--- config.mk ---
export PLATFORM = ihp-sg13g2
export DESIGN_NAME = rca_serial_adder
export DESIGN_NICKNAME = d
export VERILOG_FILES = /design/src/rtl/rca_serial_adder.sv
export SDC_FILE = /design/constraint.sdc
export NUM_CORES = 1
export LEC_CHECK = 0
export ABC_AREA = 1
export BUFFER_PORTS_ARGS = -buffer_cell sg13g2_buf_2
export CAP_MARGIN = 30
export CORE_UTILIZATION = 60
export CTS_CLUSTER_SIZE = 8
export DETAILED_ROUTE_END_ITERATION = 16
export HOLD_SLACK_MARGIN = 0.08
export PLACE_DENSITY_LB_ADDON = 0.2
export SETUP_SLACK_MARGIN = 0.1
export SLEW_MARGIN = 20
export SYNTH_ARGS = -nofsm -noshare
export SYNTH_HDL_FRONTEND = slang
export SYNTH_SLANG_ARGS = --single-unit
export TNS_END_PERCENT = 20
--- constraint.sdc ---
create_clock -name clk -period 2.4 [get_ports clk]
set_clock_uncertainty 0.2 [all_clocks]
set_input_delay 0.36 -clock clk [delete_from_list [all_inputs] [get_ports clk]]
set_output_delay 0.36 -clock clk [all_outputs]
set_load 0.01 [all_outputs]
--- src/rtl/rca_serial_adder.sv ---
// rtl/rca_serial_adder.sv - multi-cycle digit-serial ripple-carry adder/subtractor
// with valid/ready handshakes.
module rca_serial_adder #(
  parameter int WIDTH = 16,
  parameter int DIGIT = 4
) (
  input  logic             clk,
  input  logic             rst,
  input  logic             in_valid,
  output logic             in_ready,
  input  logic [WIDTH-1:0] a,
  input  logic [WIDTH-1:0] b,
  input  logic             cin,
  input  logic             sub,
  output logic             out_valid,
  input  logic             out_ready,
  output logic [WIDTH-1:0] s,
  output logic             cout,
  output logic             ovf
);

  localparam int N  = WIDTH / DIGIT;
  localparam int CW = (N > 1) ? $clog2(N) : 1;
  localparam logic [CW-1:0] LAST = CW'(N - 1);

  typedef enum logic [1:0] {IDLE, BUSY, DONE} state_t;

  state_t           state_q, state_d;
  logic [WIDTH-1:0] a_q, a_d, b_q, b_d, res_q, res_d;
  logic [WIDTH-1:0] s_q, s_d;
  logic             carry_q, carry_d;
  logic             a_msb_q, a_msb_d, b_msb_q, b_msb_d;
  logic             cout_q, cout_d, ovf_q, ovf_d;
  logic [CW-1:0]    cnt_q, cnt_d;

  logic [DIGIT:0]   digit_sum;
  logic [WIDTH-1:0] res_shift;

  assign digit_sum = {1'b0, a_q[DIGIT-1:0]} + {1'b0, b_q[DIGIT-1:0]}
                   + {{DIGIT{1'b0}}, carry_q};
  // Result fills from the top so the first (least significant) digit ends up at bit 0.
  assign res_shift = (res_q >> DIGIT) | (WIDTH'(digit_sum[DIGIT-1:0]) << (WIDTH - DIGIT));

  always_ff @(posedge clk) begin
    if (rst) begin
      state_q <= IDLE;
      a_q     <= '0;
      b_q     <= '0;
      res_q   <= '0;
      s_q     <= '0;
      carry_q <= 1'b0;
      a_msb_q <= 1'b0;
      b_msb_q <= 1'b0;
      cout_q  <= 1'b0;
      ovf_q   <= 1'b0;
      cnt_q   <= '0;
    end else begin
      state_q <= state_d;
      a_q     <= a_d;
      b_q     <= b_d;
      res_q   <= res_d;
      s_q     <= s_d;
      carry_q <= carry_d;
      a_msb_q <= a_msb_d;
      b_msb_q <= b_msb_d;
      cout_q  <= cout_d;
      ovf_q   <= ovf_d;
      cnt_q   <= cnt_d;
    end
  end

  always_comb begin
    state_d = state_q;
    a_d     = a_q;
    b_d     = b_q;
    res_d   = res_q;
    s_d     = s_q;
    carry_d = carry_q;
    a_msb_d = a_msb_q;
    b_msb_d = b_msb_q;
    cout_d  = cout_q;
    ovf_d   = ovf_q;
    cnt_d   = cnt_q;
    case (state_q)
      IDLE: begin
        if (in_valid) begin
          // Subtraction is a + ~b + ~cin, so invert b and fold sub into the carry.
          a_d     = a;
          b_d     = sub ? ~b : b;
          carry_d = cin ^ sub;
          a_msb_d = a[WIDTH-1];
          b_msb_d = b[WIDTH-1] ^ sub;
          res_d   = '0;
          cnt_d   = '0;
          state_d = BUSY;
        end
      end
      BUSY: begin
        a_d     = a_q >> DIGIT;
        b_d     = b_q >> DIGIT;
        res_d   = res_shift;
        carry_d = digit_sum[DIGIT];
        if (cnt_q == LAST) begin
          s_d     = res_shift;
          cout_d  = digit_sum[DIGIT];
          ovf_d   = a_msb_q ^ b_msb_q ^ res_shift[WIDTH-1] ^ digit_sum[DIGIT];
          state_d = DONE;
        end else begin
          cnt_d = cnt_q + CW'(1);
        end
      end
      DONE: begin
        if (out_ready) state_d = IDLE;
      end
      default: state_d = IDLE;
    endcase
  end

  assign in_ready  = (state_q == IDLE);
  assign out_valid = (state_q == DONE);
  assign s         = s_q;
  assign cout      = cout_q;
  assign ovf       = ovf_q;

endmodule

==> impl_metrics.env, run 1 <==
export IMPL_setup_tns_ns=0
export IMPL_synthTopCellsByArea="dfrbpq_1, a21oi_1, o21ai_1"
export IMPL_synth_xor_area_share_pct=5.47
export IMPL_n_fill_cell=384
export IMPL_dieWidth_microns=136
export IMPL_postSynthAreaPerCell_sq_um=16.2
export IMPL_cts_root_buf="buf_4"
export IMPL_worst_endpoint_arrival_ns=1.81
export IMPL_numCtsBuffers=17
export IMPL_syn_area_sq_mm=0.00611
export IMPL_fanout_violations=1
export IMPL_worstSetupPathType="flip-flop to flip-flop"
export IMPL_r2r_end="state_q[1]"
export IMPL_synth_top_area_share_pct=55.4
export IMPL_dieArea_sq_mm=0.0185
export IMPL_status="finished, violations left"
export IMPL_synthMuxAreaShare_pct=0
export IMPL_slew_limit_headroom_pct=90.5
export IMPL_yosys_most_used_dff="dfrbpq_1"
export IMPL_hold_start="s[9]"
export IMPL_grt_max_degree=17
export IMPL_cp_max_fo=8
export IMPL_gr_usage_all_layers_pct=9.15
export IMPL_r2r_start="state_q[0]"
export IMPL_synth_seq_cells=69
export IMPL_wl_per_cell_microns=20.7
export IMPL_dp_hpwl_mm=8.77
export IMPL_synth_simple_area_share_pct=11.3
export IMPL_clock_sinks=69
export IMPL_path_clk_slew_ns=0.03
export IMPL_violations="fanout limit"
export IMPL_vias=2927
export IMPL_rsz0062_at_grt="false"
export IMPL_synth_compound_area_share_pct=21.5
export IMPL_start_util_pct=61.9
export IMPL_diodes=0
export IMPL_placed_area_sq_mm=0.00714
export IMPL_synthMostInstantiatedCell="a21oi_1"
export IMPL_ys_warnings_count=1
export IMPL_hold_path_endpoint="s[9]"
export IMPL_cts_resized=0
export IMPL_setup_worst_path_start="state_q[0]"
export IMPL_synth_comb_area_leader="compound AO/OA/AOI/OAI gates"
export IMPL_synth_seq_area_share_pct=55.4
export IMPL_drt_iter0_markers=181
export IMPL_final_cell_area_sq_mm=0.00782
export IMPL_antenna_left=0
export IMPL_nWellTaps=0
export IMPL_synth_common_cells="a21oi_1, dfrbpq_1, o21ai_1"
export IMPL_leakage_nw=183
export IMPL_report_final_slew_viol_count=0
export IMPL_clock_path_buffers=2
export IMPL_cap_violations=0
export IMPL_clock_latency_ns=0.33
export IMPL_dr_pass1_iters=4
export IMPL_fp_dieH_microns=136
export IMPL_h_tree_depth=4
export IMPL_regToRegSetupSlack_ns=0.60
export IMPL_ff2ff_path_depth=8
export IMPL_syn_instance_count=377
export IMPL_fmax_mhz=555
export IMPL_fin_nets=581
export IMPL_tightest_slew_ns=0.238
export IMPL_area_delta_synth_final_pct=28.1
export IMPL_synth_area_leader_cell="dfrbpq_1"
export IMPL_grt_pass1_vias=3026
export IMPL_ir_drop_v=0.00508
export IMPL_vias_per_cell=5.30
export IMPL_fin_crit_sh_pct=75.1
export IMPL_antenna_found_initial=0
export IMPL_critPathCaptureType="flip-flop"
export IMPL_hold_viol_final=0
export IMPL_wl_mm=11.4
export IMPL_startpoint_type="flip-flop"
export IMPL_gp_congestion=0.490
export IMPL_coreArea_sq_mm=0.00986
export IMPL_drive_gt1_share_pct=14.5
export IMPL_required_ns=2.41
export IMPL_whs_path_depth=2
export IMPL_pwr_density_cell_mw_per_mm2=350
export IMPL_grt_ovfl_total=0
export IMPL_synth_cell_types=22
export IMPL_cts_tree="built"
export IMPL_drcViolationCount=0
export IMPL_hold_class="flip-flop to flip-flop"
export IMPL_fp_row_count=26
export IMPL_fin_crit_ns=1.80
export IMPL_grt_pass1_wl_mm=18.6
export IMPL_port_buffers=57
export IMPL_setup_viol=0
export IMPL_ios=58
[worst max-delay path: stages (launching register included)]
cell and delay [ns]:
dfrbpq_1 0.22, inv_2 0.08, nor2_2 0.15, inv_2 0.12, nor3_2 0.22, inv_2 0.08, buf_1 0.14, a21oi_1 0.09
dlygate4sd3_1 0.38
[metal layers]
| metal | wire length (microns) | track usage (%) |
|---|---|---|
| Metal2 | 6510 | 25.1 |
| Metal3 | 4310 | 12.5 |
| Metal4 | 587 | 0.614 |
| Metal5 | 0 | 0 |
[area by class of cell]
class                      count  area, sq um  area share, %
sequential                    69         3380           43.2
multi-input combinational    252         2330           29.8
timing repair buffer         105          992           12.7
tie                           69          501           6.40
clock buffer                  17          392           5.01
inverter                      29          163           2.09
clock inverter                11         59.9          0.765
[stage by stage]
| step | power [mW] | instances | hold WS [ns] | util, % | worst slack (ns) |
|---|---|---|---|---|---|
| 6_report | 2.74 | 552 | 0.0861 | 79.3 | 0.598 |
| 4_1_cts | 2.75 | 550 | 0.0804 | 79.0 | 0.588 |
| 2_1_floorplan | 1.83 | 445 | 0.0662 | - | 1.15 |
| 3_3_place_gp | 1.89 | 510 | 0.0754 | 72.4 | 0.840 |
| 3_5_place_dp | 1.90 | 510 | 0.0802 | 72.4 | 0.757 |
| 5_1_grt | 2.84 | 552 | 0.0867 | 79.3 | 0.446 |
[cells by family (layout without fill, tap and decap cells)]
logic type | count (synthesis) | count (layout)
AOI/OAI and AO/OA | 142 | 142
xor gates and xnor gates | 23 | 23
buffers and inverters | 55 | 162
DFF | 69 | 69
other | 1 | 69
and+or+nand+nor | 87 | 87
[power by group]
group	internal, mW	switching [mW]
sequential	1.63	0.0288
combinational	0.0996	0.143
clock	0.515	0.322
total	2.25	0.493
[repair_timing]
action / CTS / global route
hold buffers: 12 / 2
endpoints found under the setup margin: 0 / 0
hold endpoints to repair: 12 / 2
setup buffers: 0 / 0
[flip-flops by register name (all words and copies together) (netlist names), 2 cells and up]
| name | count |
|---|---|
| a_q | 16 |
| b_q | 16 |
| cnt_q | 2 |
| res_q | 12 |
| s | 16 |
| state_q | 2 |
[worst max-delay path by stage]
stage / to / slack, ns
after floorplan: b_q[10] / 1.15
after CTS: state_q[1] / 0.59
final: state_q[1] / 0.60
after global placement: s[9] / 0.84
after detailed placement: s[5] / 0.76
after global routing: state_q[1] / 0.45
[layout by cell type (no fill, tap or decap), drive strengths merged]
cell type,count
dfrbpq,69
nor2,24
a22oi,12
nand2,41
nand2b,4
xnor2,14
o21ai,60
dlygate4sd3,14
nand3b,1
a21oi,70
nand3,2
buf,108
inv,40
xor2,9
nor3,1
tiehi,69
nor2b,14
(Power assumes the default switching activity.)
==> run 2: changes to the inputs <==
--- a/config.mk
+++ b/config.mk
@@ -5,10 +5,10 @@
 export SDC_FILE = /design/constraint.sdc
 export NUM_CORES = 1
 export LEC_CHECK = 0
-export ABC_AREA = 1
+export ABC_AREA = 0
 export BUFFER_PORTS_ARGS = -buffer_cell sg13g2_buf_2
 export CAP_MARGIN = 30
-export CORE_UTILIZATION = 60
+export CORE_UTILIZATION = 57
 export CTS_CLUSTER_SIZE = 8
 export DETAILED_ROUTE_END_ITERATION = 16
 export HOLD_SLACK_MARGIN = 0.08
==> constraint.sdc (replaced) <==
create_clock -name clk -period 1.85 [get_ports clk]
set_clock_uncertainty 0.2 [all_clocks]
set_input_delay 0.2775 -clock clk [delete_from_list [all_inputs] [get_ports clk]]
set_output_delay 0.2775 -clock clk [all_outputs]
set_load 0.01 [all_outputs]
==> impl_metrics.env, run 2 <==
export IMPL_status="finished, violations left"
export IMPL_violations="fanout limit"
export IMPL_cp_slowest_cell="dfrbpq_1"
export IMPL_synth_xor_area_share_pct=6.04
export IMPL_cts_root_buf="buf_4"
export IMPL_syn_instance_count=375
export IMPL_postSynthAreaPerCell_sq_um=16.7
export IMPL_synthMostInstantiatedCell="nor2_1"
export IMPL_hold_class="input port to flip-flop"
export IMPL_setup_viol=0
export IMPL_cts_tree="built"
export IMPL_grt_pass1_wl_mm=19.9
export IMPL_p_switching_uw=628
export IMPL_fin_nets=593
export IMPL_fmax_mhz=625
export IMPL_report_final_slew_viol_count=0
export IMPL_path_clk_slew_ns=0.03
export IMPL_synth_compound_area_share_pct=13.1
export IMPL_coreArea_sq_mm=0.0106
export IMPL_cp_max_fo=8
export IMPL_rsz0062_at_grt="false"
export IMPL_required_ns=1.84
export IMPL_wl_per_cell_microns=21.8
export IMPL_hold_viol_final=0
export IMPL_synth_seq_area_share_pct=54.1
export IMPL_slew_limit_headroom_pct=80.7
export IMPL_pwr_density_cell_mw_per_mm2=433
export IMPL_numCtsBuffers=17
export IMPL_nWellTaps=0
export IMPL_ys_warnings_count=1
export IMPL_synth_simple_area_share_pct=18.1
export IMPL_port_buffers=57
export IMPL_clock_sinks=69
export IMPL_syn_area_sq_mm=0.00625
export IMPL_worstSetupPathType="flip-flop to flip-flop"
export IMPL_dieArea_sq_mm=0.0195
export IMPL_drcViolationCount=0
export IMPL_synthMuxAreaShare_pct=4.07
export IMPL_ir_drop_v=0.00479
export IMPL_p_clk_share_pct=30.4
export IMPL_synth_seq_cells=69
export IMPL_cp_cell_sequence="inv_1, o21ai_1, buf_1, buf_2, a22oi_1, nor2_1"
export IMPL_h_tree_depth=4
export IMPL_diodes=0
export IMPL_grt_pass1_vias=3128
export IMPL_leakage_nw=204
export IMPL_synth_cell_types=26
export IMPL_synth_comb_area_leader="simple AND/OR/NAND/NOR gates"
export IMPL_dp_hpwl_mm=9.24
export IMPL_grt_max_degree=17
export IMPL_cap_violations=0
export IMPL_ios=58
export IMPL_grt_ovfl_total=0
export IMPL_power_frac_comb_pct=9.3
export IMPL_vias=3027
export IMPL_power_share_sequential_pct=60.3
export IMPL_tightest_slew_ns=0.485
export IMPL_clock_latency_ns=0.33
export IMPL_gp_congestion=0.487
export IMPL_synthTopCellsByArea="dfrbpq_1, nor2_1, xnor2_1"
export IMPL_vias_per_cell=5.37
export IMPL_drt_iter0_markers=177
export IMPL_setup_tns_ns=0
export IMPL_yosys_most_used_dff="dfrbpq_1"
export IMPL_fp_row_count=27
export IMPL_path_buf_inv=3
export IMPL_mostFrequentLayoutCell="nor2_1"
export IMPL_dr_pass1_iters=4
export IMPL_clock_path_buffers=2
export IMPL_internal_power_mw=2.94
export IMPL_antenna_found_initial=0
export IMPL_fp_dieH_microns=140
export IMPL_start_util_pct=58.7
export IMPL_layout_common_cells="nor2_1, dfrbpq_1, tiehi"
export IMPL_fanout_violations=1
export IMPL_fin_crit_sh_pct=86.6
export IMPL_r2r_start="state_q[1]"
export IMPL_fin_crit_ns=1.60
export IMPL_setup_worst_path_start="state_q[1]"
export IMPL_hold_start="b[10]"
export IMPL_antenna_left=0
export IMPL_path_delay_family="buffers and inverters"
export IMPL_drive_gt1_share_pct=14.7
export IMPL_synth_common_cells="nor2_1, dfrbpq_1, nand2_1"
export IMPL_area_delta_synth_final_pct=31.9
export IMPL_dieWidth_microns=140
export IMPL_synth_top_area_share_pct=54.1
export IMPL_swShare_pct=17.6
export IMPL_p_total_mw=3.56
export IMPL_gr_usage_all_layers_pct=9.07
export IMPL_cp_slowest_stage_delay_ns=0.28
export IMPL_hold_ws_ns=0.0888
export IMPL_critPathCaptureType="flip-flop"
export IMPL_startpoint_type="flip-flop"
export IMPL_synth_area_leader_cell="dfrbpq_1"
export IMPL_worst_endpoint_arrival_ns=1.59
export IMPL_wl_mm=12.3
## run 2: cell types whose count changed in the layout (fill, tap and decap cells not counted), sizes merged, moves of 7 or more
cell         change
mux2            +14
dlygate4sd3     +16
nor2b           -13
o21ai           -42
xor2             -7
inv             -17
nor2            +47
xnor2           +10
nor3            +18
a21oi           -43
a22oi           +14
## run 2: final timing paths
path | depth (start not counted) | to | slack [ns]
worst max-delay path | 6 | a_q[14] | 0.25
worst min-delay path | 5 | b_q[10] | 0.09
worst max register to register | 6 | a_q[14] | 0.25
worst min register to register | 2 | s[10] | 0.10
## run 2: worst reg2reg max path: cells and delay by family, from the launching register on
family / cells / stage delay (ns)
buf+inv: 3 / 0.59
compound gates: 2 / 0.29
flops: 1 / 0.28
simple gates: 1 / 0.11
## run 2: through the flow
stage	cells	cell area, sq um	setup WS [ns]	utilization (%)
after floorplan	443	6740	0.558	-
after CTS	564	8240	0.194	77.5
final	564	8240	0.249	77.5
after global placement	506	7290	0.319	68.6
after global routing	564	8240	0.126	77.5
after detailed placement	506	7290	0.218	68.6
## run 2: logic make-up (layout without fill, tap and decap cells)
kind of cell              Yosys count  count (layout)
and+or+nand+nor                   146             146
AOI/OAI and AO/OA                  80              80
DFF                                69              69
buffers and inverters              39             160
xor gates and xnor gates           26              26
muxes                              14              14
other                               1              69
## run 2: power groups by stage
stage          Combinational [mW]  Sequential (mW)  Clock (mW)
2_1_floorplan               0.202             2.15           0
3_3_place_gp                0.276             2.17           0
3_5_place_dp                0.284             2.17           0
4_1_cts                     0.324             2.15        1.10
5_1_grt                     0.366             2.15        1.17
6_report                    0.331             2.15        1.08
## run 2: cell type report
class	count	area (sq um)
multi-input combinational	266	2580
fill	461	2390
sequential	69	3380
clock buffer	17	392
clock inverter	11	59.9
tie	69	501
inverter	12	67.1
timing repair buffer	120	1260
## run 2: routing by layer
| metal | routed length (microns) | global-route usage, % |
|---|---|---|
| Metal2 | 6830 | 25.1 |
| Metal3 | 4690 | 12.6 |
| Metal4 | 773 | 0.240 |
| Metal5 | 0 | 0 |
## run 2: timing repair
action                                  4_1_cts  5_1_grt
hold endpoints to repair                     41        0
setup buffers                                 0        0
hold buffers                                 30        0
endpoints found under the setup margin        0        3
gates resized for setup                       0        1
==> run 3: changes to the inputs <==
--- a/config.mk
+++ b/config.mk
@@ -6,7 +6,7 @@
 export NUM_CORES = 1
 export LEC_CHECK = 0
 export ABC_AREA = 0
-export BUFFER_PORTS_ARGS = -buffer_cell sg13g2_buf_2
+export BUFFER_PORTS_ARGS = -buffer_cell sg13g2_buf_1
 export CAP_MARGIN = 30
 export CORE_UTILIZATION = 57
 export CTS_CLUSTER_SIZE = 8
==> impl_metrics.env, run 3 (synthesis gave the netlist of run 2 again) <==
export IMPL_status="finished, violations left"
export IMPL_violations="fanout limit"
export IMPL_regToRegSetupSlack_ns=0.29
export IMPL_tightest_slew_ns=0.522
export IMPL_antenna_left=0
export IMPL_h_tree_depth=4
export IMPL_cts_tree="built"
export IMPL_whs_path_depth=5
export IMPL_worst_endpoint_arrival_ns=1.56
export IMPL_fin_crit_ns=1.56
export IMPL_fin_cells=568
export IMPL_hold_start="b[2]"
export IMPL_wl_metal2_mm=7.19
export IMPL_wl_metal3_mm=4.51
export IMPL_power_frac_comb_pct=9.1
export IMPL_leakage_nw=203
export IMPL_hold_class="input port to flip-flop"
export IMPL_cts_root_buf="buf_4"
export IMPL_ff2ff_path_depth=5
export IMPL_ir_drop_v=0.00850
export IMPL_pwr_density_cell_mw_per_mm2=436
export IMPL_p_switching_uw=627
export IMPL_gp_congestion=0.478
export IMPL_start_util_pct=58.7
export IMPL_required_ns=1.85
export IMPL_n_fill_cell=474
export IMPL_wl_per_cell_microns=21.4
export IMPL_vias_per_cell=5.40
export IMPL_fanout_violations=1
export IMPL_drt_iter0_markers=135
export IMPL_dieArea_sq_mm=0.0195
export IMPL_p_clk_share_pct=30.5
export IMPL_internal_power_mw=2.93
export IMPL_fp_dieH_microns=140
export IMPL_port_buffers=57
export IMPL_cap_violations=0
export IMPL_fp_row_count=27
export IMPL_grt_pass1_vias=3071
export IMPL_worstSetupPathType="flip-flop to flip-flop"
export IMPL_swShare_pct=17.6
export IMPL_fin_crit_sh_pct=84.1
export IMPL_cp_max_fo=8
export IMPL_dr_pass1_iters=4
export IMPL_setup_viol=0
export IMPL_startpoint_type="flip-flop"
export IMPL_grt_ovfl_total=0
export IMPL_hold_path_endpoint="b_q[2]"
export IMPL_hold_viol_final=0
export IMPL_post_cts_setup_buffers=0
export IMPL_clock_latency_ns=0.33
export IMPL_report_final_slew_viol_count=0
export IMPL_ios=58
export IMPL_area_delta_synth_final_pct=30.6
export IMPL_r2r_end="a_q[15]"
export IMPL_slew_limit_headroom_pct=79.2
export IMPL_path_clk_slew_ns=0.03
export IMPL_dp_hpwl_mm=8.98
export IMPL_fin_nets=597
export IMPL_numCtsBuffers=17
export IMPL_diodes=0
export IMPL_clock_sinks=69
export IMPL_setup_tns_ns=0
export IMPL_layout_common_cells="buf_1, nor2_1, dfrbpq_1, tiehi, nand2_1"
export IMPL_antenna_found_initial=0
export IMPL_grt_pass1_wl_mm=19.8
export IMPL_wl_mm=12.2
export IMPL_drcViolationCount=0
export IMPL_vias=3065
export IMPL_mostFrequentLayoutCell="buf_1"
export IMPL_power_share_sequential_pct=60.4
export IMPL_grt_max_degree=17
export IMPL_nWellTaps=0
export IMPL_dieWidth_microns=140
export IMPL_critPathCaptureType="flip-flop"
export IMPL_drive_gt1_share_pct=3.87
export IMPL_gr_usage_all_layers_pct=9.09
export IMPL_wl_metal4_microns=478
export IMPL_cts_resized=0
export IMPL_clock_path_buffers=2
export IMPL_hold_ws_ns=0.0849
export IMPL_rsz0062_at_grt="false"
export IMPL_r2r_start="state_q[0]"
export IMPL_fmax_mhz=643
export IMPL_coreArea_sq_mm=0.0106
export IMPL_numPlacedInstances=510
-- run 3: area by class of cell --
type                            instances  area (sq um)  area share, %
Clock buffer                           17           392           4.81
Multi-Input combinational cell        266          2580           31.6
Tie cell                               69           501           6.14
Sequential cell                        69          3380           41.4
Clock inverter                         11          59.9          0.734
Inverter                               12          67.1          0.823
Timing Repair Buffer                  124          1180           14.4
-- run 3: metrics by stage --
step                      util [%]  setup WS [ns]  area, sq um  power (mW)
after floorplan                  -          0.558         6740        2.36
after global placement        67.9          0.389         7210        2.43
after detailed placement      67.9          0.345         7210        2.44
after CTS                     76.7          0.322         8160        3.56
after global routing          76.7          0.181         8160        3.69
final                         76.7          0.294         8160        3.55
-- run 3: worst max-delay path by stage --
stage	slack (ns)	end	start
after floorplan	0.56	ovf	carry_q
after global placement	0.39	res_q[8]	state_q[0]
after detailed placement	0.34	res_q[8]	state_q[0]
after CTS	0.32	out_valid	state_q[0]
after global routing	0.18	res_q[5]	state_q[0]
final	0.29	a_q[15]	state_q[0]
-- run 3: power by group through the flow --
stage	sequential (mW)	clock [mW]	combinational, mW
floorplan	2.15	0	0.202
global placement	2.16	0	0.268
detailed placement	2.17	0	0.275
CTS	2.15	1.10	0.315
global route	2.15	1.18	0.360
finish	2.15	1.08	0.324
-- run 3: layer usage --
layer	vias to the layer above	track usage (%)	part of all wire [%]
Metal4	0	0.0240	3.9
Metal3	73	12.0	37
Metal1	1632	-	-
Metal2	1360	26.2	59
Metal5	-	0	0
-- run 3: repair_timing --
item / CTS / global route
hold buffers: 30 / 0
hold endpoints to repair: 32 / 0
setup endpoints to repair: 0 / 0
-- run 3: critical path, cell delays in order (launching register included) --
cell and delay (ns):
dfrbpq_1 0.18, buf_1 0.15, buf_1 0.17, nor3_1 0.45, nand2_1 0.19, a21oi_1 0.09
